This run uses the IHP SG13G2 PDK with a modified .lib file. The gates' delay, capacitance and power values were changed, so the results differ from those of the original IHP SG13G2. The other PDK files (.lef, .gds, wire RC) are unchanged.

## src/rtl/ram_bank_pkg.sv

```systemverilog
// ram_bank_pkg: shared types and helpers for the ram_bank memory block.
//   state_e      - fill sequencer state (StFill, StIdle)
//   FILL_ZEROS / FILL_ONES - values of fill_ones selecting the sweep pattern
//   parity_even  - even-parity bit of a word (zero-extended to MaxParityW)
package ram_bank_pkg;

  typedef enum logic {
    StFill = 1'b0,
    StIdle = 1'b1
  } state_e;

  localparam logic FILL_ZEROS = 1'b0;
  localparam logic FILL_ONES  = 1'b1;

  // Widest word the parity helper covers; callers zero-extend, which leaves parity unchanged.
  localparam int unsigned MaxParityW = 64;

  // Bit that makes the XOR of {parity, data} equal to zero.
  function automatic logic parity_even(input logic [MaxParityW-1:0] d);
    return ^d;
  endfunction

endpackage

```

## src/rtl/ram_bank_array.sv

```systemverilog
// ram_bank_array: DEPTH x DataW storage with one write port and a registered read port.
// Ports:
//   clk      - clock, all state on rising edge
//   clear_n  - asynchronous active-low reset (read register only; storage is swept)
//   we_i     - write enable, mem[waddr_i] <= wdata_i
//   waddr_i  - write address
//   wdata_i  - write data
//   re_i     - read enable, rdata_o <= mem[raddr_i] at the edge
//   raddr_i  - read address
//   rdata_o  - registered read data, holds when re_i is low
module ram_bank_array #(
  parameter int unsigned DataW = 4,
  parameter int unsigned AddrW = 2
) (
  input  logic             clk,
  input  logic             clear_n,
  input  logic             we_i,
  input  logic [AddrW-1:0] waddr_i,
  input  logic [DataW-1:0] wdata_i,
  input  logic             re_i,
  input  logic [AddrW-1:0] raddr_i,
  output logic [DataW-1:0] rdata_o
);

  localparam int unsigned Depth = 1 << AddrW;

  logic [DataW-1:0] mem_q [Depth];
  logic [DataW-1:0] rdata_q;

  // No reset on storage: contents are initialised by the fill sweep.
  always_ff @(posedge clk) begin
    if (we_i) begin
      mem_q[waddr_i] <= wdata_i;
    end
  end

  always_ff @(posedge clk or negedge clear_n) begin
    if (!clear_n) begin
      rdata_q <= '0;
    end else if (re_i) begin
      rdata_q <= mem_q[raddr_i];
    end
  end

  assign rdata_o = rdata_q;

endmodule

```

## src/rtl/ram_bank.sv

```systemverilog
// ram_bank: parametrised single-port synchronous RAM bank with req/ready handshake,
// registered read port (latency 1, rvalid pulse) and a hardware fill sequencer that
// sweeps a constant pattern over the whole array after reset or on fill_start.
// Optional feature macro: RAM_BANK_PARITY_EN (per-word even parity, parity_inj, rerr).
// Ports:
//   clk        - clock
//   clear_n    - asynchronous active-low reset; restarts a zero-fill sweep
//   req        - access request, accepted when req & ready
//   we         - 1 = write, 0 = read
//   addr       - word address
//   wdata      - write data
//   fill_start - start a fill sweep (wins over req in the same cycle)
//   fill_ones  - fill pattern select, sampled with fill_start
//   parity_inj - (parity build) store inverted parity with a write
//   rerr       - (parity build) parity mismatch flag, valid with rvalid
//   ready      - access can be accepted this cycle
//   rdata      - registered read data, holds when rvalid is low
//   rvalid     - one-cycle pulse, cycle after a read is accepted
//   busy       - fill sweep in progress
module ram_bank
  import ram_bank_pkg::*;
#(
  parameter int unsigned DATA_W = 4,
  parameter int unsigned ADDR_W = 2
) (
  input  logic              clk,
  input  logic              clear_n,
  input  logic              req,
  input  logic              we,
  input  logic [ADDR_W-1:0] addr,
  input  logic [DATA_W-1:0] wdata,
  input  logic              fill_start,
  input  logic              fill_ones,
`ifdef RAM_BANK_PARITY_EN
  input  logic              parity_inj,
  output logic              rerr,
`endif
  output logic              ready,
  output logic [DATA_W-1:0] rdata,
  output logic              rvalid,
  output logic              busy
);

  localparam int unsigned DEPTH = 1 << ADDR_W;
`ifdef RAM_BANK_PARITY_EN
  localparam int unsigned StoreW = DATA_W + 1;
`else
  localparam int unsigned StoreW = DATA_W;
`endif

  state_e              state_q, state_d;
  logic [ADDR_W-1:0]   fill_addr_q, fill_addr_d;
  logic [DATA_W-1:0]   pattern_q, pattern_d;
  logic                rvalid_q, rvalid_d;

  logic                accept;
  logic                arr_we;
  logic                arr_re;
  logic [ADDR_W-1:0]   arr_waddr;
  logic [StoreW-1:0]   arr_wdata;
  logic [StoreW-1:0]   arr_rdata;
  logic [DATA_W-1:0]   wr_data;

  assign busy   = (state_q == StFill);
  assign ready  = (state_q == StIdle) & ~fill_start;
  assign accept = req & ready;
  assign arr_re = accept & ~we;

  // Sequencer next state; fill_start restarts the sweep from either state.
  always_comb begin
    state_d     = state_q;
    fill_addr_d = fill_addr_q;
    pattern_d   = pattern_q;
    rvalid_d    = arr_re;
    if (fill_start) begin
      state_d     = StFill;
      fill_addr_d = '0;
      pattern_d   = (fill_ones == FILL_ONES) ? '1 : '0;
    end else if (state_q == StFill) begin
      fill_addr_d = fill_addr_q + 1'b1;
      if (fill_addr_q == ADDR_W'(DEPTH - 1)) begin
        state_d = StIdle;
      end
    end
  end

  always_ff @(posedge clk or negedge clear_n) begin
    if (!clear_n) begin
      state_q     <= StFill;
      fill_addr_q <= '0;
      pattern_q   <= {DATA_W{FILL_ZEROS}};
      rvalid_q    <= 1'b0;
    end else begin
      state_q     <= state_d;
      fill_addr_q <= fill_addr_d;
      pattern_q   <= pattern_d;
      rvalid_q    <= rvalid_d;
    end
  end

  // Write port mux: the sweep owns the array while busy, the user port otherwise.
  always_comb begin
    arr_we    = 1'b0;
    arr_waddr = addr;
    wr_data   = wdata;
    if (state_q == StFill) begin
      arr_we    = 1'b1;
      arr_waddr = fill_addr_q;
      wr_data   = pattern_q;
    end else if (accept && we) begin
      arr_we    = 1'b1;
    end
  end

`ifdef RAM_BANK_PARITY_EN
  logic wr_par;
  // Injection only applies to user writes; the sweep always stores correct parity.
  assign wr_par    = parity_even(MaxParityW'(wr_data)) ^ (parity_inj & (state_q == StIdle));
  assign arr_wdata = {wr_par, wr_data};
  assign rerr      = rvalid_q & (arr_rdata[DATA_W] ^ parity_even(MaxParityW'(arr_rdata[DATA_W-1:0])));
`else
  assign arr_wdata = wr_data;
`endif

  ram_bank_array #(
    .DataW (StoreW),
    .AddrW (ADDR_W)
  ) u_array (
    .clk     (clk),
    .clear_n (clear_n),
    .we_i    (arr_we),
    .waddr_i (arr_waddr),
    .wdata_i (arr_wdata),
    .re_i    (arr_re),
    .raddr_i (addr),
    .rdata_o (arr_rdata)
  );

  assign rdata  = arr_rdata[DATA_W-1:0];
  assign rvalid = rvalid_q;

endmodule

```

## config.mk

```make
export PLATFORM = ihp-sg13g2
export DESIGN_NAME = ram_bank
export DESIGN_NICKNAME = d
export VERILOG_FILES = /design/src/rtl/ram_bank_pkg.sv /design/src/rtl/ram_bank_array.sv /design/src/rtl/ram_bank.sv
export SDC_FILE = /design/constraint.sdc
export NUM_CORES = 1
export LEC_CHECK = 0
export ABC_AREA = 1
export BUFFER_PORTS_ARGS = -buffer_cell sg13g2_buf_2
export CAP_MARGIN = 20
export CORE_MARGIN = 20
export CORE_UTILIZATION = 61
export DETAILED_ROUTE_END_ITERATION = 8
export LIB_FILES = /design/modified/sg13g2_stdcell_typ_1p20V_25C.lib
export PLACE_DENSITY = 0.86
export SLEW_MARGIN = 25
export SYNTH_ARGS = -nofsm -noshare
export SYNTH_HDL_FRONTEND = slang
export SYNTH_SLANG_ARGS = --single-unit
```

## constraint.sdc

```tcl
create_clock -name clk -period 2.3 [get_ports clk]
set_input_delay 0.46 -clock clk [delete_from_list [all_inputs] [get_ports clk]]
set_output_delay 0.46 -clock clk [all_outputs]
set_load 0.05 [all_outputs]
```

## ihp-sg13g2_excerpts/config.mk

```make
# Excerpt of ihp-sg13g2/config.mk
# The design's config.mk overrides what is set with ?=.
export DONT_USE_CELLS += \
sg13g2_lgcp_1 \
sg13g2_sighold \
sg13g2_slgcp_1 \
sg13g2_dfrbp_2
export CORE_MARGIN ?= 17.5
export PLACE_DENSITY ?= 0.65
export MIN_ROUTING_LAYER    ?= Metal2
export MAX_ROUTING_LAYER    ?= Metal5
```

## ihp-sg13g2_excerpts/tech.lef

```lef
# Excerpt of ihp-sg13g2/lef/sg13g2_tech.lef
LAYER Metal1
  TYPE ROUTING ;
  DIRECTION HORIZONTAL ;
  PITCH 0.42 ;
  WIDTH 0.16 ;
END Metal1
LAYER Metal2
  TYPE ROUTING ;
  DIRECTION VERTICAL ;
  PITCH 0.48 ;
  WIDTH 0.20 ;
END Metal2
LAYER Metal3
  TYPE ROUTING ;
  DIRECTION HORIZONTAL ;
  PITCH 0.42 ;
  WIDTH 0.20 ;
END Metal3
LAYER Metal4
  TYPE ROUTING ;
  DIRECTION VERTICAL ;
  PITCH 0.48 ;
  WIDTH 0.20 ;
END Metal4
LAYER Metal5
  TYPE ROUTING ;
  DIRECTION HORIZONTAL ;
  PITCH 0.42 ;
  WIDTH 0.20 ;
END Metal5
# Excerpt of ihp-sg13g2/lef/sg13g2_stdcell.lef
SITE CoreSite
  CLASS CORE ;
  SIZE 0.48 BY 3.78 ;
END CoreSite
```

## ihp-sg13g2_excerpts/setRC.tcl

```tcl
# Excerpt of ihp-sg13g2/setRC.tcl
# Resistance in kohm and capacitance in pF, per um of wire. Final timing uses extracted values instead.
set_layer_rc -layer Metal2 -resistance 2.53519E-03 -capacitance 1.69121E-04
set_layer_rc -layer Metal3 -resistance 1.54329E-03 -capacitance 1.82832E-04
set_layer_rc -layer Metal4 -resistance 6.31424E-04 -capacitance 1.66454E-04
set_layer_rc -layer Metal5 -resistance 6.84051E-04 -capacitance 8.57431E-05
set_wire_rc -signal -resistance 2.07259E-03 -capacitance 1.73072E-04
set_wire_rc -clock -resistance 2.48603E-03 -capacitance 1.44812E-04
```

## ihp-sg13g2_excerpts/modified/cells.lib

```liberty
/* Modified .lib (not the original IHP SG13G2 values) */
/* Excerpt of the modified library that the flow read. Cells: for some kinds of gate, the type with
   the most instances after synthesis of run 1. Some cells of the worst setup path after synthesis
   of run 1 are included. Some of that path's arcs have their delay table, with only the index
   points near the path's slews and loads. Further tables are examples, with their first few index
   points only. Everything else is left out. */
/* /design/modified/sg13g2_stdcell_typ_1p20V_25C.lib (modified) */
library (sg13g2_stdcell_typ_1p20V_25C) {
  delay_model : table_lookup;
  capacitive_load_unit (1,pf);
  leakage_power_unit : "1pW";
  time_unit : "1ns";
  voltage_unit : "1V";
  input_threshold_pct_fall : 50;
  input_threshold_pct_rise : 50;
  nom_voltage : 1.2;
  output_threshold_pct_fall : 50;
  output_threshold_pct_rise : 50;
  slew_lower_threshold_pct_fall : 20;
  slew_lower_threshold_pct_rise : 20;
  slew_upper_threshold_pct_fall : 80;
  slew_upper_threshold_pct_rise : 80;
  power_lut_template (POWER_7x7ds1) {
    variable_1 : input_transition_time;
    variable_2 : total_output_net_capacitance;
  }
  lu_table_template (TIMING_DELAY_7x7ds1) {
    variable_1 : input_net_transition;
    variable_2 : total_output_net_capacitance;
  }
  power_lut_template (passive_POWER_7x1ds1) {
    variable_1 : input_transition_time;
  }
  cell (sg13g2_a21oi_1) {
    area : 9.072;
    cell_leakage_power : 73.2653;
    pin (Y) {
      direction : "output";
      function : "!((A1*A2)+B1)";
      timing () {
        related_pin : "A1";
        timing_sense : negative_unate;
        timing_type : combinational;
        cell_rise (TIMING_DELAY_7x7ds1) {
          index_1 ("0.0186, 0.0966, 0.174");
          index_2 ("0.001, 0.0234, 0.039");
          values ( \
            "0.041281, 0.157259, 0.236488", \
            "0.0639301, 0.185823, 0.265425", \
            "0.0763282, 0.209838, 0.290453" \
          );
        }
      }
    }
    pin (A1) {
      direction : "input";
      capacitance : 0.00286322;
      rise_capacitance : 0.00283662;
      fall_capacitance : 0.00288982;
    }
    pin (A2) {
      direction : "input";
      capacitance : 0.00289702;
      rise_capacitance : 0.00294103;
      fall_capacitance : 0.002853;
    }
    pin (B1) {
      direction : "input";
      capacitance : 0.00273438;
      rise_capacitance : 0.00280136;
      fall_capacitance : 0.0026674;
    }
  }
  cell (sg13g2_buf_2) {
    area : 9.072;
    cell_leakage_power : 137.974;
    pin (X) {
      direction : "output";
      function : "A";
      timing () {
        related_pin : "A";
        timing_sense : positive_unate;
        timing_type : combinational;
        cell_rise (TIMING_DELAY_7x7ds1) {
          index_1 ("0.0186, 0.0966, 0.174");
          index_2 ("0.001, 0.0468, 0.078");
          values ( \
            "0.0577503, 0.129988, 0.175066", \
            "0.0963137, 0.169665, 0.214693", \
            "0.121265, 0.196142, 0.241239" \
          );
        }
      }
    }
    pin (A) {
      direction : "input";
      capacitance : 0.00358839;
      rise_capacitance : 0.00364831;
      fall_capacitance : 0.00352846;
    }
  }
  cell (sg13g2_dfrbpq_1) {
    area : 48.9888;
    cell_leakage_power : 668.776;
    pin (Q) {
      direction : "output";
      function : "IQ";
      timing () {
        related_pin : "CLK";
        timing_sense : non_unate;
        timing_type : rising_edge;
        cell_rise (TIMING_DELAY_7x7ds1) {
          index_1 ("0.0186, 0.0966, 0.174");
          index_2 ("0.001, 0.0234, 0.039");
          values ( \
            "0.112545, 0.15952, 0.190708", \
            "0.139596, 0.186985, 0.218256", \
            "0.158077, 0.20538, 0.236643" \
          );
        }
      }
    }
    pin (CLK) {
      direction : "input";
      capacitance : 0.00384986;
      rise_capacitance : 0.0041274;
      fall_capacitance : 0.00352605;
      internal_power () {
        rise_power (passive_POWER_7x1ds1) {
          index_1 ("0.0186, 0.0966, 0.174");
          values ( \
            "0.013919, 0.0134322, 0.0134655" \
          );
        }
      }
    }
    pin (D) {
      direction : "input";
      capacitance : 0.00197327;
      rise_capacitance : 0.00195925;
      fall_capacitance : 0.00198731;
    }
    pin (RESET_B) {
      direction : "input";
      capacitance : 0.00707046;
      rise_capacitance : 0.00708426;
      fall_capacitance : 0.00705895;
    }
    ff (IQ,IQN) {
      clear : "RESET_B'";
      clocked_on : "CLK";
      next_state : "D";
    }
  }
  cell (sg13g2_inv_1) {
    area : 5.4432;
    cell_leakage_power : 76.8639;
    pin (Y) {
      direction : "output";
      function : "!(A)";
      timing () {
        related_pin : "A";
        timing_sense : negative_unate;
        timing_type : combinational;
        cell_rise (TIMING_DELAY_7x7ds1) {
          index_1 ("0.0186, 0.0966");
          index_2 ("0.039, 0.0648, 0.108");
          values ( \
            "0.147358, 0.229442, 0.366741", \
            "0.198193, 0.280544, 0.417965" \
          );
        }
      }
      internal_power () {
        related_pin : "A";
        rise_power (POWER_7x7ds1) {
          index_1 ("0.0186, 0.0966, 0.174");
          index_2 ("0.001, 0.0234, 0.039");
          values ( \
            "0.00249013, 0.00320215, 0.00319236", \
            "0.00248939, 0.00280579, 0.00293152", \
            "0.0027903, 0.00271445, 0.00279039" \
          );
        }
      }
    }
    pin (A) {
      direction : "input";
      capacitance : 0.00418648;
      rise_capacitance : 0.00426203;
      fall_capacitance : 0.00411094;
    }
  }
  cell (sg13g2_inv_2) {
    area : 7.2576;
    pin (Y) {
      direction : "output";
      function : "!(A)";
      timing () {
        related_pin : "A";
        timing_sense : negative_unate;
        timing_type : combinational;
        cell_rise (TIMING_DELAY_7x7ds1) {
          index_1 ("0.0186, 0.0966");
          index_2 ("0.001, 0.0468");
          values ( \
            "0.0205641, 0.0969474", \
            "0.038713, 0.145723" \
          );
        }
      }
    }
    pin (A) {
      direction : "input";
      capacitance : 0.00828532;
      rise_capacitance : 0.00843354;
      fall_capacitance : 0.00813709;
    }
  }
  cell (sg13g2_mux2_1) {
    area : 18.144;
    cell_leakage_power : 189.681;
    pin (X) {
      direction : "output";
      function : "(!S*A0)+(S*A1)";
      timing () {
        related_pin : "A0";
        timing_sense : positive_unate;
        timing_type : combinational;
        cell_rise (TIMING_DELAY_7x7ds1) {
          index_1 ("0.0186, 0.0966");
          index_2 ("0.001, 0.0234");
          values ( \
            "0.0606548, 0.114873", \
            "0.08792, 0.142394" \
          );
        }
      }
    }
    pin (A0) {
      direction : "input";
      capacitance : 0.00266933;
      rise_capacitance : 0.00271009;
      fall_capacitance : 0.00262856;
    }
    pin (A1) {
      direction : "input";
      capacitance : 0.00276923;
      rise_capacitance : 0.00280982;
      fall_capacitance : 0.00272863;
    }
    pin (S) {
      direction : "input";
      capacitance : 0.0048483;
      rise_capacitance : 0.00489273;
      fall_capacitance : 0.00480387;
    }
  }
  cell (sg13g2_nand2_2) {
    area : 10.8864;
    pin (Y) {
      direction : "output";
      function : "!(A*B)";
      timing () {
        related_pin : "A";
        timing_sense : negative_unate;
        timing_type : combinational;
        cell_fall (TIMING_DELAY_7x7ds1) {
          index_1 ("0.0186, 0.0966");
          index_2 ("0.001, 0.0468, 0.078");
          values ( \
            "0.0249831, 0.115638, 0.175486", \
            "0.0437978, 0.152897, 0.213472" \
          );
        }
      }
    }
    pin (A) {
      direction : "input";
      capacitance : 0.00698952;
      rise_capacitance : 0.00710528;
      fall_capacitance : 0.00687379;
    }
    pin (B) {
      direction : "input";
      capacitance : 0.00714141;
      rise_capacitance : 0.00744039;
      fall_capacitance : 0.00684244;
    }
  }
  cell (sg13g2_nand3_1) {
    area : 9.072;
    cell_leakage_power : 70.6197;
    pin (Y) {
      direction : "output";
      function : "!(A*B*C)";
    }
    pin (A) {
      direction : "input";
      capacitance : 0.00359971;
      rise_capacitance : 0.00364467;
      fall_capacitance : 0.00355475;
    }
    pin (B) {
      direction : "input";
      capacitance : 0.00376186;
      rise_capacitance : 0.00389364;
      fall_capacitance : 0.00363009;
    }
    pin (C) {
      direction : "input";
      capacitance : 0.00372396;
      rise_capacitance : 0.00387531;
      fall_capacitance : 0.00357261;
    }
  }
  cell (sg13g2_nor2_1) {
    area : 7.2576;
    cell_leakage_power : 79.6066;
    pin (Y) {
      direction : "output";
      function : "!(A+B)";
      timing () {
        related_pin : "A";
        timing_sense : negative_unate;
        timing_type : combinational;
        cell_rise (TIMING_DELAY_7x7ds1) {
          index_1 ("0.0186, 0.0966");
          index_2 ("0.001, 0.0234");
          values ( \
            "0.0318804, 0.131417", \
            "0.0498641, 0.15507" \
          );
        }
      }
      internal_power () {
        related_pin : "B";
        rise_power (POWER_7x7ds1) {
          index_1 ("0.0186, 0.0966, 0.174");
          index_2 ("0.001, 0.0234");
          values ( \
            "0.00399348, 0.00474041", \
            "0.00384434, 0.00428758", \
            "0.00411983, 0.00424804" \
          );
        }
      }
    }
    pin (A) {
      direction : "input";
      capacitance : 0.0040441;
      rise_capacitance : 0.0040062;
      fall_capacitance : 0.00408201;
    }
    pin (B) {
      direction : "input";
      capacitance : 0.00388235;
      rise_capacitance : 0.00398038;
      fall_capacitance : 0.0037843;
    }
  }
  cell (sg13g2_o21ai_1) {
    area : 9.072;
    cell_leakage_power : 158.3;
    pin (Y) {
      direction : "output";
      function : "!((A1+A2)*B1)";
      timing () {
        related_pin : "A1";
        timing_sense : negative_unate;
        timing_type : combinational;
        cell_rise (TIMING_DELAY_7x7ds1) {
          index_1 ("0.0186, 0.0966");
          index_2 ("0.001, 0.0234");
          values ( \
            "0.0741941, 0.248226", \
            "0.105837, 0.284196" \
          );
        }
      }
    }
    pin (A1) {
      direction : "input";
      capacitance : 0.00364127;
      rise_capacitance : 0.00374131;
      fall_capacitance : 0.00354123;
    }
    pin (A2) {
      direction : "input";
      capacitance : 0.00360785;
      rise_capacitance : 0.00380974;
      fall_capacitance : 0.00340595;
    }
    pin (B1) {
      direction : "input";
      capacitance : 0.0034664;
      rise_capacitance : 0.00356359;
      fall_capacitance : 0.00336921;
    }
  }
  cell (sg13g2_tiehi) {
    area : 7.2576;
    cell_leakage_power : 78.9699;
    pin (L_HI) {
      direction : "output";
      function : "1";
    }
  }
}
```

# results with the modified .lib
### Use of the excerpt's cells after synthesis of run 1

Cells by type:

| library cell | count | area of all instances (um^2) |
|---|---|---|
| dfrbpq_1 | 25 | 1,224.7 |
| nor2_1 | 24 | 174.2 |
| inv_1 | 24 | 130.6 |
| o21ai_1 | 12 | 108.9 |
| a21oi_1 | 9 | 81.6 |
| inv_2 | 5 | 36.3 |
| nand3_1 | 4 | 36.3 |
| buf_2 | 2 | 18.1 |
| mux2_1 | 1 | 18.1 |
| nand2_2 | 1 | 10.9 |
| tiehi | 1 | 7.3 |
| types not in the excerpt (9) | 52 | 558.8 |
| all cells | 160 | 2,405.9 |

### Worst setup path after synthesis of run 1, arc by arc

Ideal clock, no wire load.

| start of the path | value |
|---|---|
| path type | input to output |
| input arrival | 0.4600 ns |

Arc by arc:

| library cell | timing arc | transitions | input slew (ns) | load (pF) | cell delay (ns) | arrival at the output (ns) |
|---|---|---|---|---|---|---|
| inv_2 | A to Y | fall to rise | 0.0000 | 0.0071 | 0.0254 | 0.4854 |
| nand2_2 | A to Y | rise to fall | 0.0213 | 0.0185 | 0.0605 | 0.5459 |
| inv_1 | A to Y | fall to rise | 0.0700 | 0.0500 | 0.2159 | 0.7618 |

| end of the path | value |
|---|---|
| data arrival time | 0.7618 ns |
| data required time | 1.8400 ns |
| path slack | 1.0782 ns |

# results with the modified .lib
==> results of run 1 <==
path summary, 6_finish.rpt:
path / start / endpoint / slack (ns) / cells after the start
worst min register to register: u_array.rdata_o[3]$_DFFE_PN0P_ / u_array.rdata_o[3]$_DFFE_PN0P_ / 0.24 / 2
max in group asynchronous: clear_n / u_array.rdata_o[0]$_DFFE_PN0P_ / 1.63 / 2
min in group asynchronous: clear_n / u_array.rdata_o[2]$_DFFE_PN0P_ / 0.41 / 1
worst min-delay path: u_array.rdata_o[3]$_DFFE_PN0P_ / u_array.rdata_o[3]$_DFFE_PN0P_ / 0.24 / 2
worst max-delay path: fill_start / u_array.mem_q[1][1]$_DFFE_PP_ / 0.95 / 9
worst max register to register: state_q$_DFF_PN0_ / u_array.mem_q[1][1]$_DFFE_PP_ / 1.05 / 7
worst max-delay path: stages:
cell	delay [ns]
sg13g2_buf_2	0.09
sg13g2_inv_2	0.04
sg13g2_nand2_2	0.05
sg13g2_nor3_2	0.03
sg13g2_nor2b_1	0.22
sg13g2_buf_1	0.26
sg13g2_buf_1	0.23
sg13g2_nor4_1	0.07
sg13g2_nor2_1	0.05
where the power goes:
part	internal [mW]	total, mW	switching [mW]
Clock	0.0572	0.169	0.112
Combinational	0.222	0.437	0.215
Sequential	0.980	1.03	0.0517
cell type report:
| class | count | share of cell area [%] |
|---|---|---|
| clock inverter | 3 | 0.591 |
| timing repair buffer | 27 | 8.27 |
| inverter | 29 | 6.04 |
| tie | 16 | 4.20 |
| clock buffer | 5 | 1.64 |
| sequential | 25 | 44.3 |
| multi-input combinational | 101 | 35.0 |
synthesized netlist by cell type:
cell type	instances	area, µm²
sg13g2_dfrbpq_1	25	1220
sg13g2_inv_1	24	131
sg13g2_nor2_1	24	174
sg13g2_nor2b_1	21	191
sg13g2_nor4_1	16	174
sg13g2_o21ai_1	12	109
sg13g2_a21oi_1	9	81.6
sg13g2_nor3_2	6	98.0
sg13g2_inv_2	5	36.3
sg13g2_nand3_1	4	36.3
sg13g2_a21oi_2	2	29.0
sg13g2_buf_2	2	18.1
sg13g2_nand2_1	2	14.5
sg13g2_nor3_1	2	18.1
sg13g2_buf_1	1	7.26
sg13g2_buf_4	1	14.5
sg13g2_mux2_1	1	18.1
sg13g2_nand2_2	1	10.9
sg13g2_nor2b_2	1	12.7
sg13g2_tiehi	1	7.26
flip-flops by register name, indices dropped and copies added (netlist names):
register	cells
fill_addr_q	2
u_array.mem_q	16
state_q	1
u_array.rdata_o	4
pattern_q	1
rvalid	1
stage by stage:
stage | power (mW) | worst slack [ns] | cells
2_1_floorplan | 1.39 | 1.08 | 175
3_3_place_gp | 1.47 | 0.799 | 198
3_5_place_dp | 1.49 | 0.715 | 198
4_1_cts | 1.64 | 0.953 | 206
5_1_grt | 1.71 | 0.848 | 206
6_report | 1.64 | 0.946 | 206
layer usage:
metal	routed length, µm	share of wire (%)	track usage, %	vias to the layer above
Metal2	2110	52	15.0	506
Metal4	145	3.6	0	0
Metal1	-	-	-	615
Metal5	0	0	0	-
Metal3	1780	44	9.12	34
layout by cell type (no fill, tap or decap):
| cell type | synthesis | final |
|---|---|---|
| sg13g2_nand3_1 | 4 | 4 |
| sg13g2_nor3_2 | 6 | 6 |
| sg13g2_nor2b_1 | 21 | 21 |
| sg13g2_buf_2 | 2 | 23 |
| sg13g2_buf_1 | 1 | 9 |
| sg13g2_nor3_1 | 2 | 2 |
| sg13g2_tiehi | 1 | 16 |
| sg13g2_nand2_1 | 2 | 2 |
| sg13g2_a21oi_1 | 9 | 9 |
| sg13g2_nor2_1 | 24 | 24 |
| sg13g2_inv_2 | 5 | 5 |
| sg13g2_nor4_1 | 16 | 16 |
| sg13g2_o21ai_1 | 12 | 12 |
| sg13g2_inv_1 | 24 | 27 |
| sg13g2_a21oi_2 | 2 | 2 |
| sg13g2_dfrbpq_1 | 25 | 25 |
| sg13g2_nor2b_2 | 1 | 1 |
| sg13g2_mux2_1 | 1 | 1 |
| sg13g2_nand2_2 | 1 | 1 |
cell families after synthesis:
logic type / Yosys count
other cells: 1
mux: 1
compound gates: 23
flops: 25
buf+inv: 33
simple gates: 77
==> reports/qor.log, run 1 <==
INFO  clock_tree     postCtsHoldBufs=0
INFO  die            floorplan.die.width=103µm
INFO  logic_synthesis main_combinational_cell_family_by_area_after_synthesis=simple AND/OR/NAND/NOR gates
INFO  logic_synthesis synth-simple-area-share=30.3%
INFO  run_status     status=completed
INFO  clock_tree     tritoncts=done
INFO  final_layout   area_used_by_sequential_logic_in_the_layout=1220µm²
INFO  drt            drcViolationCount=0
INFO  clock_tree     cts.clk_slew.worst_paths=0.09ns
INFO  logic_synthesis post_synth_inst_count=160
INFO  sta            setup_tns=0ns
INFO  final_layout   number_of_nets_in_the_final_layout=217
INFO  grt            grt_pass1_wl=6.81mm
INFO  final_layout   insertedDiodeCount=0
INFO  grt            first_global_vias=1126
INFO  final_layout   footprint_of_the_multi_input_gates=967µm²
INFO  sta            fin_skew=0.0101ns
INFO  drt            firstDrtPassIters=7
INFO  clock_tree     ctsLongestPathBuffers=2
INFO  logic_synthesis synth.distinct_cells=20
INFO  die            chipHeight=103µm
INFO  sta            hold_violations=0
INFO  logic_synthesis multiplexer_area_fraction_after_synthesis=0.754%
INFO  placed_design  gp_routability_congestion=0.508
INFO  die            taps=0
INFO  sta            finish_stage_setup_viols=0
INFO  clock_tree     tritoncts.num_buffers=5
INFO  logic_synthesis postSynthRegisterBits=25
INFO  critical_path  setup.worst_path.class=in -> reg
INFO  logic_synthesis mappedNetlistArea=2410µm²
INFO  drt            initialDrtViolationCount=126
INFO  critical_path  startpoint_type=primary input
INFO  logic_synthesis synth_compound_area_share=9.13%
INFO  logic_synthesis syn_area_per_cell=15.0µm²
INFO  placed_design  postPlaceCellArea=2700µm²
INFO  grt            total_gr_overflow=0
INFO  hold_path      worstHoldPathType=reg -> reg
INFO  die            floorplan.initialDensity=68.0%
INFO  critical_path  critPathRequiredTime=2.45ns
INFO  clock_tree     clock_sink_count=25
INFO  die            placementRows=15
INFO  logic_synthesis xor_xnor_share_of_the_synthesized_area=0%
INFO  clock_tree     clock-root-buffer=sg13g2_buf_2
INFO  sta            final.hold.worst_slack=0.236ns
INFO  placed_design  detailed_place_hpwl=3.32mm
INFO  sta            rsz0062_at_grt=false
INFO  sta            slew_headroom=86.4%
INFO  critical_path  timing.critical_path.to_type=flip-flop
INFO  drt            routed-via-count=1155
INFO  grt            antenna_violations_before_repair=0
INFO  power          cellPowerDensity=592nW/µm²
INFO  die            design.die.area=10600µm²
INFO  placed_design  place.port_buffers=18
INFO  logic_synthesis synth-seq-area-share=50.9%
INFO  grt            largest_net_degree_at_the_start_of_global_routing=9
INFO  drt            wire_per_inst=19.6µm
INFO  drt            detail_route.wirelength=4.03mm
INFO  final_layout   layout.core_utilization=78.2%
INFO  drt            detail_route.vias_per_cell=5.61
INFO  sta            fin_crit=1.35ns
INFO  final_layout   postLayoutCellArea=2770µm²
INFO  clock_tree     htree_num_levels=2
INFO  final_layout   flow.area_growth_from_synthesis=14.9%
INFO  die            placeableCoreArea=3540µm²
INFO  power          ir_worst_vdd=0.00311V
INFO  grt            gr-usage-all-layers=5.85%
INFO  power          leakagePower=73.4nW
INFO  logic_synthesis ys_warn_count=1
INFO  job            drv_cap=0
INFO  sta            timing.final.crit_share=58.9%
INFO  die            top_level_ports=19
INFO  clock_tree     worst_skew_pair.late_latency=0.23ns
INFO  critical_path  critical_path_arrival=1.50ns
INFO  sta            maxSlewViolCount=0
INFO  sta            fanout_violations=0
INFO  clock_tree     post_cts_resized=0
INFO  final_layout   post_route_cells_drive_above_1_share=18.4%
INFO  sta            tightest_slew=0.342ns
INFO  clock_tree     post-cts-setup-buffer-count=0
INFO  drt            route.antenna.remaining_nets=0
INFO  final_layout   n_fill_cell=163
INFO  sta            fmax=0.739GHz
INFO  critical_path  worst-path-max-fanout=8
Power figures use the tool's default switching activity.
==> run 2: changes to the inputs <==
Settings changed: CORE_UTILIZATION 61 to 57, PLACE_DENSITY 0.86 to 0.81.
Clock period 2.3 ns to 1.3 ns, I/O delays scaled along.
# results with the modified .lib
==> reports/qor.log, run 2 (synthesis gave the netlist of run 1 again) <==
INFO  sta            slew_headroom=85.7% [-0.63 points]
INFO  critical_path  reg2regPathDepth=7 [unchanged]
INFO  clock_tree     clock-root-buffer=sg13g2_buf_2
INFO  grt            total_gr_overflow=0 [unchanged]
INFO  sta            tightest_slew=0.358ns [+0.0157 ns]
INFO  sta            timing.final.crit_share=81.3%
INFO  die            placeableCoreArea=3920µm² [+11%]
INFO  critical_path  critical_path_arrival=0.80ns [-0.70 ns]
INFO  drt            initialDrtViolationCount=79 [-37%]
INFO  run_status     status=completed
INFO  grt            grt_pass1_wl=6.42mm [-5.7%]
INFO  final_layout   postLayoutCellArea=2780µm² [+0.59%]
INFO  clock_tree     tritoncts.num_buffers=5 [unchanged]
INFO  clock_tree     postCtsHoldBufs=0 [unchanged]
INFO  grt            largest_net_degree_at_the_start_of_global_routing=9 [unchanged]
INFO  clock_tree     cts.clk_slew.worst_paths=0.09ns [about the same]
INFO  die            taps=0 [unchanged]
INFO  final_layout   most-common-layout-cells=27 x sg13g2_inv_1, 25 x sg13g2_dfrbpq_1, 24 x sg13g2_nor2_1, 24 x sg13g2_buf_2, 21 x sg13g2_nor2b_1
INFO  sta            fin_skew=0.00631ns [-0.00378 ns]
INFO  power          ir_worst_vdd=0.00629V [+100%]
INFO  final_layout   layout.core_utilization=71.0% [-7.2 points]
INFO  critical_path  critical-path-max-stage-delay=0.25ns [about the same]
INFO  die            floorplan.die.width=105µm [+2.1%]
INFO  job            drv_cap=0 [unchanged]
INFO  clock_tree     worst_skew_pair.late_latency=0.23ns [about the same]
INFO  final_layout   largest_registers_in_the_final_layout=u_array.mem_q x16, u_array.rdata_o x4, fill_addr_q x2
INFO  clock_tree     htree_num_levels=2 [unchanged]
INFO  die            chipHeight=105µm [+2.1%]
INFO  drt            detail_route.wirelength=4.03mm [about the same]
INFO  clock_tree     tritoncts=done
INFO  critical_path  worst-path-max-fanout=8 [unchanged]
INFO  final_layout   footprint_of_the_multi_input_gates=967µm² [unchanged]
INFO  critical_path  rr_startpoint=state_q$_DFF_PN0_
INFO  final_layout   max_reg_flops=16 [unchanged]
INFO  final_layout   number_of_nets_in_the_final_layout=219 [+0.92%]
INFO  critical_path  worst_r2r_endpoint=u_array.mem_q[2][3]$_DFFE_PP_
INFO  placed_design  gp_routability_congestion=0.484 [-4.7%]
INFO  sta            fin_crit=1.06ns
INFO  final_layout   post_route_cells_drive_above_1_share=18.8% [+0.30 points]
INFO  drt            route.antenna.remaining_nets=0 [unchanged]
INFO  grt            first_global_vias=1117 [-0.80%]
INFO  clock_tree     clock_sink_count=25 [unchanged]
INFO  power          cellPowerDensity=1040nW/µm² [+76%]
INFO  critical_path  timing.critical_path.to=ready
INFO  drt            firstDrtPassIters=4 [-3]
INFO  critical_path  timing.critical_path.to_type=output port
INFO  grt            antenna_violations_before_repair=0 [unchanged]
INFO  final_layout   register_with_the_most_flip_flops=u_array.mem_q
INFO  placed_design  place.port_buffers=18 [unchanged]
INFO  hold_path      worstHoldPathType=in -> async
INFO  clock_tree     ctsLongestPathBuffers=2 [unchanged]
INFO  critical_path  path_cells=nand2_2 -> inv_1 -> buf_2
INFO  critical_path  startpoint_type=flip-flop
INFO  drt            detail_route.vias_per_cell=5.38 [-4.0%]
INFO  clock_tree     post-cts-setup-buffer-count=0 [unchanged]
INFO  final_layout   insertedDiodeCount=0 [unchanged]
INFO  sta            fanout_violations=0 [unchanged]
INFO  power          leakagePower=100nW [+37%]
INFO  sta            rsz0062_at_grt=false
INFO  placed_design  postPlaceCellArea=2720µm² [+0.60%]
INFO  critical_path  crit_path_start=state_q$_DFF_PN0_
INFO  final_layout   area_used_by_sequential_logic_in_the_layout=1220µm² [unchanged]
INFO  critical_path  critPathRequiredTime=1.04ns [-1.41 ns]
INFO  sta            finish_stage_setup_viols=0 [unchanged]
INFO  die            placementRows=16 [+1]
INFO  grt            gr-usage-all-layers=5.39% [-0.46 points]
INFO  critical_path  setup.worst_path.class=reg -> out
INFO  die            floorplan.initialDensity=61.4% [-6.6 points]
INFO  clock_tree     post_cts_resized=0 [unchanged]
INFO  placed_design  detailed_place_hpwl=3.33mm [+0.37%]
INFO  drt            wire_per_inst=19.4µm [-1.0%]
INFO  die            design.die.area=11000µm² [+4.3%]
INFO  critical_path  master_of_the_slowest_instance_on_the_critical_path=sg13g2_dfrbpq_1
INFO  sta            setup_tns=0ns [unchanged]
INFO  sta            fmax=0.947GHz
INFO  die            top_level_ports=19 [unchanged]
INFO  sta            maxSlewViolCount=0 [unchanged]
INFO  final_layout   n_fill_cell=207 [+27%]
INFO  critical_path  regToRegSetupSlack=0.27ns [-0.78 ns]
INFO  drt            drcViolationCount=0 [unchanged]
INFO  drt            routed-via-count=1119 [-3.1%]
INFO  final_layout   most_common_cell_after_layout_fill_and_taps_aside=sg13g2_inv_1
INFO  final_layout   flow.area_growth_from_synthesis=15.6%
INFO  sta            hold_violations=0 [unchanged]
## run 2: cell type report
| type | count | area share (%) |
|---|---|---|
| clock inverters | 3 | 0.587 |
| inverters | 29 | 6.00 |
| multi-input cells | 101 | 34.8 |
| tie cells | 16 | 4.17 |
| clock buffers | 5 | 1.63 |
| flip-flops and latches | 25 | 44.0 |
| repair buffers | 29 | 8.81 |
## run 2: layer usage
| metal | vias to the layer above | global-route usage (%) | wire [µm] |
|---|---|---|---|
| Metal1 | 619 | - | - |
| Metal2 | 482 | 14.6 | 2250 |
| Metal4 | 0 | 0 | 85 |
| Metal5 | - | 0 | 0 |
| Metal3 | 18 | 7.87 | 1690 |
## run 2: stage by stage
| step | setup WS (ns) | hold WS [ns] | power [mW] | cells |
|---|---|---|---|---|
| after detailed placement | 0.210 | 0.220 | 2.64 | 200 |
| after CTS | 0.230 | 0.161 | 2.92 | 208 |
| final | 0.244 | 0.171 | 2.90 | 208 |
| after global routing | 0.184 | 0.141 | 3.03 | 208 |
| after global placement | 0.249 | 0.220 | 2.62 | 200 |
| after floorplan | 0.419 | 0.221 | 2.46 | 175 |
## run 2: worst max-delay path, delay by kind of cell (launching register included)
| kind | cells | cell delay, ns |
|---|---|---|
| flip-flops | 1 | 0.25 |
| buffers and inverters | 2 | 0.21 |
| AND/OR/NAND/NOR | 1 | 0.12 |
## run 2: how the worst min path moves through the flow
| stage | start | endpoint | cells past startpoint |
|---|---|---|---|
| after global routing | clear_n | u_array.rdata_o[3]$_DFFE_PN0P_ | 1 |
| after detailed placement | u_array.rdata_o[3]$_DFFE_PN0P_ | u_array.rdata_o[3]$_DFFE_PN0P_ | 2 |
| after CTS | clear_n | u_array.rdata_o[3]$_DFFE_PN0P_ | 1 |
| final | clear_n | u_array.rdata_o[3]$_DFFE_PN0P_ | 1 |
| after global placement | u_array.rdata_o[3]$_DFFE_PN0P_ | u_array.rdata_o[3]$_DFFE_PN0P_ | 2 |
| after floorplan | pattern_q[2]$_DFFE_PN0P_ | pattern_q[2]$_DFFE_PN0P_ | 1 |
## run 2: report_power, final
group          internal (mW)  switching (mW)
Sequential              1.73          0.0947
Combinational          0.395           0.386
Clock                  0.101           0.193
==> run 3: changes to the inputs <==
Clock period 1.3 ns to 1 ns, I/O delays scaled along.
# results with the modified .lib
==> reports/qor.log, run 3 (synthesis gave the netlist of run 1 again) <==
INFO  drt            initialDrtViolationCount=105 [+33%]
INFO  critical_path  critical_path_arrival=1.08ns [+0.28 ns]
INFO  drt            drcViolationCount=0 [unchanged]
INFO  final_layout   post_route_cells_drive_above_1_share=22.5% [+3.8 points]
INFO  final_layout   largest_registers_in_the_final_layout=u_array.mem_q x16, u_array.rdata_o x4, fill_addr_q x2
INFO  drt            firstDrtPassIters=4 [unchanged]
INFO  critical_path  crit_top_cell=sg13g2_buf_1
INFO  final_layout   postLayoutCellArea=2870µm² [+3.1%]
INFO  die            floorplan.die.width=105µm [unchanged]
INFO  power          cellPowerDensity=1330nW/µm² [+27%]
INFO  sta            timing.final.crit_share=92.0%
INFO  critical_path  timing.critical_path.to_type=flip-flop
INFO  grt            largest_net_degree_at_the_start_of_global_routing=9 [unchanged]
INFO  power          ir_worst_vdd=0.00732V [+16%]
INFO  die            taps=0 [unchanged]
INFO  placed_design  gp_routability_congestion=0.482 [-0.60%]
INFO  die            placeableCoreArea=3920µm² [unchanged]
INFO  drt            wire_per_inst=19.7µm [+1.8%]
INFO  clock_tree     htree_num_levels=2 [unchanged]
INFO  placed_design  postPlaceCellArea=2770µm² [+1.9%]
INFO  sta            rsz0062_at_grt=false
INFO  grt            first_global_vias=1184 [+6.0%]
INFO  power          p_total=3.82mW [+31%]
INFO  critical_path  worst_r2r_endpoint=u_array.mem_q[3][2]$_DFFE_PP_
INFO  sta            final.hold.worst_slack=0.111ns [-0.0599 ns]
INFO  final_layout   layout.core_utilization=73.2% [+2.2 points]
INFO  sta            fanout_violations=0 [unchanged]
INFO  clock_tree     tritoncts.num_buffers=5 [unchanged]
INFO  die            design.die.area=11000µm² [unchanged]
INFO  sta            hold_violations=0 [unchanged]
INFO  placed_design  dp_worst_setup_slack=0.0146ns [-0.195 ns]
INFO  grt            total_gr_overflow=0 [unchanged]
INFO  critical_path  startpoint_type=flip-flop
INFO  final_layout   register_with_the_most_flip_flops=u_array.mem_q
INFO  clock_tree     worst_skew_pair.late_latency=0.23ns [about the same]
INFO  sta            finish_stage_setup_viols=0 [unchanged]
INFO  final_layout   most-common-layout-cells=27 x sg13g2_buf_2, 26 x sg13g2_inv_1, 24 x sg13g2_nor2_1, 24 x sg13g2_dfrbpq_1, 21 x sg13g2_nor2b_1
INFO  final_layout   flow.area_growth_from_synthesis=19.2%
INFO  power          leakagePower=98.2nW [-2.3%]
INFO  critical_path  worst-path-max-fanout=7 [-1]
INFO  job            drv_cap=0 [unchanged]
INFO  sta            final.setup.worst_slack=0.0805ns [-0.163 ns]
INFO  drt            detail_route.wirelength=4.20mm [+4.3%]
INFO  sta            tightest_slew=0.346ns [-0.0120 ns]
INFO  hold_path      worstHoldPathType=in -> async
INFO  final_layout   insertedDiodeCount=0 [unchanged]
INFO  clock_tree     ctsLongestPathBuffers=2 [unchanged]
INFO  drt            metal2Wirelength=2.27mm [+0.84%]
INFO  critical_path  master_of_the_slowest_instance_on_the_critical_path=sg13g2_dfrbpq_2
INFO  sta            slew_headroom=86.2% [+0.48 points]
INFO  placed_design  place.port_buffers=18 [unchanged]
INFO  drt            routed-via-count=1159 [+3.6%]
INFO  drt            metal4_length=214µm [+150%]
INFO  critical_path  path_cells=buf_1 -> nor2b_2 -> a21oi_2 -> buf_2 -> buf_1 -> nor4_1 -> nor2_1
INFO  sta            fmax=1.09GHz
INFO  grt            grt_pass1_wl=6.88mm [+7.1%]
INFO  die            chipHeight=105µm [unchanged]
INFO  die            placementRows=16 [unchanged]
INFO  critical_path  regToRegSetupSlack=0.08ns [-0.19 ns]
INFO  critical_path  rr_startpoint=state_q$_DFF_PN0_
INFO  final_layout   max_reg_flops=16 [unchanged]
INFO  clock_tree     clock-root-buffer=sg13g2_buf_2
INFO  sta            setup_tns=0ns [unchanged]
INFO  die            top_level_ports=19 [unchanged]
INFO  sta            maxSlewViolCount=0 [unchanged]
INFO  drt            route.antenna.remaining_nets=0 [unchanged]
INFO  drt            detail_route.vias_per_cell=5.44 [+1.1%]
INFO  grt            gr-usage-all-layers=5.67% [+0.28 points]
INFO  critical_path  critical-path-max-stage-delay=0.18ns [-0.07 ns]
INFO  critical_path  critPathRequiredTime=1.16ns [+0.12 ns]
INFO  critical_path  setup.worst_path.class=reg -> reg
INFO  drt            wl_metal3=1.72mm [+1.4%]
INFO  grt            antenna_violations_before_repair=0 [unchanged]
INFO  die            floorplan.initialDensity=61.4% [unchanged]
INFO  sta            fin_crit=0.920ns
INFO  final_layout   number_of_nets_in_the_final_layout=224 [+2.3%]
INFO  clock_tree     cts.clk_slew.worst_paths=0.09ns [about the same]
INFO  critical_path  reg2regPathDepth=7 [unchanged]
INFO  placed_design  detailed_place_hpwl=3.39mm [+1.5%]
INFO  sta            fin_skew=0.00390ns [-0.00241 ns]
INFO  clock_tree     tritoncts=done
INFO  final_layout   layout.cells.non_filler=213 [+2.4%]
INFO  final_layout   most_common_cell_after_layout_fill_and_taps_aside=sg13g2_buf_2
INFO  clock_tree     clock_sink_count=25 [unchanged]
INFO  placed_design  dp.cells=203 [+1.5%]
INFO  run_status     status=completed
-- run 3: critical path, delay by kind of cell (launching register included) --
kind / cells / cell delay, ns
compound gates: 1 / 0.06
flops: 1 / 0.18
buf+inv: 3 / 0.36
simple gates: 3 / 0.24
-- run 3: cell type report --
cell class                 instances  area (µm²)
sequential                        25        1230
fill                             188        1050
multi-input combinational        101         967
timing repair buffer              34         325
inverter                          29         172
tie                               16         116
clock buffer                       5        45.4
clock inverter                     3        16.3
-- run 3: how the worst max path moves through the flow --
| stage | endpoint | depth (start not counted) | startpoint |
|---|---|---|---|
| floorplan | u_array.mem_q[0][2]$_DFFE_PP_ | 5 | state_q$_DFF_PN0_ |
| global placement | u_array.mem_q[2][1]$_DFFE_PP_ | 8 | addr[1] |
| detailed placement | u_array.mem_q[2][3]$_DFFE_PP_ | 8 | addr[1] |
| CTS | ready | 4 | state_q$_DFF_PN0_ |
| global route | u_array.mem_q[2][3]$_DFFE_PP_ | 8 | state_q$_DFF_PN0_ |
| finish | u_array.mem_q[3][2]$_DFFE_PP_ | 7 | state_q$_DFF_PN0_ |
-- run 3: where the power goes --
| group | internal (mW) | total [mW] | switching, mW |
|---|---|---|---|
| Clock | 0.131 | 0.384 | 0.253 |
| Sequential | 2.26 | 2.37 | 0.118 |
| Combinational | 0.542 | 1.06 | 0.517 |
-- run 3: layer usage --
layer / vias up / global-route usage (%) / share of wire (%)
Metal4: 0 / 0 / 5.1
Metal5: - / 0 / 0
Metal1: 627 / - / -
Metal3: 33 / 8.30 / 41
Metal2: 499 / 15.3 / 54
-- run 3: timing repair --
action | CTS | global route
pin swaps | 0 | 1
cloned | 0 | 0
setup buffers | 3 | 0
resized for setup | 2 | 3
setup endpoints to repair | 2 | 5
hold buffers | 0 | 0
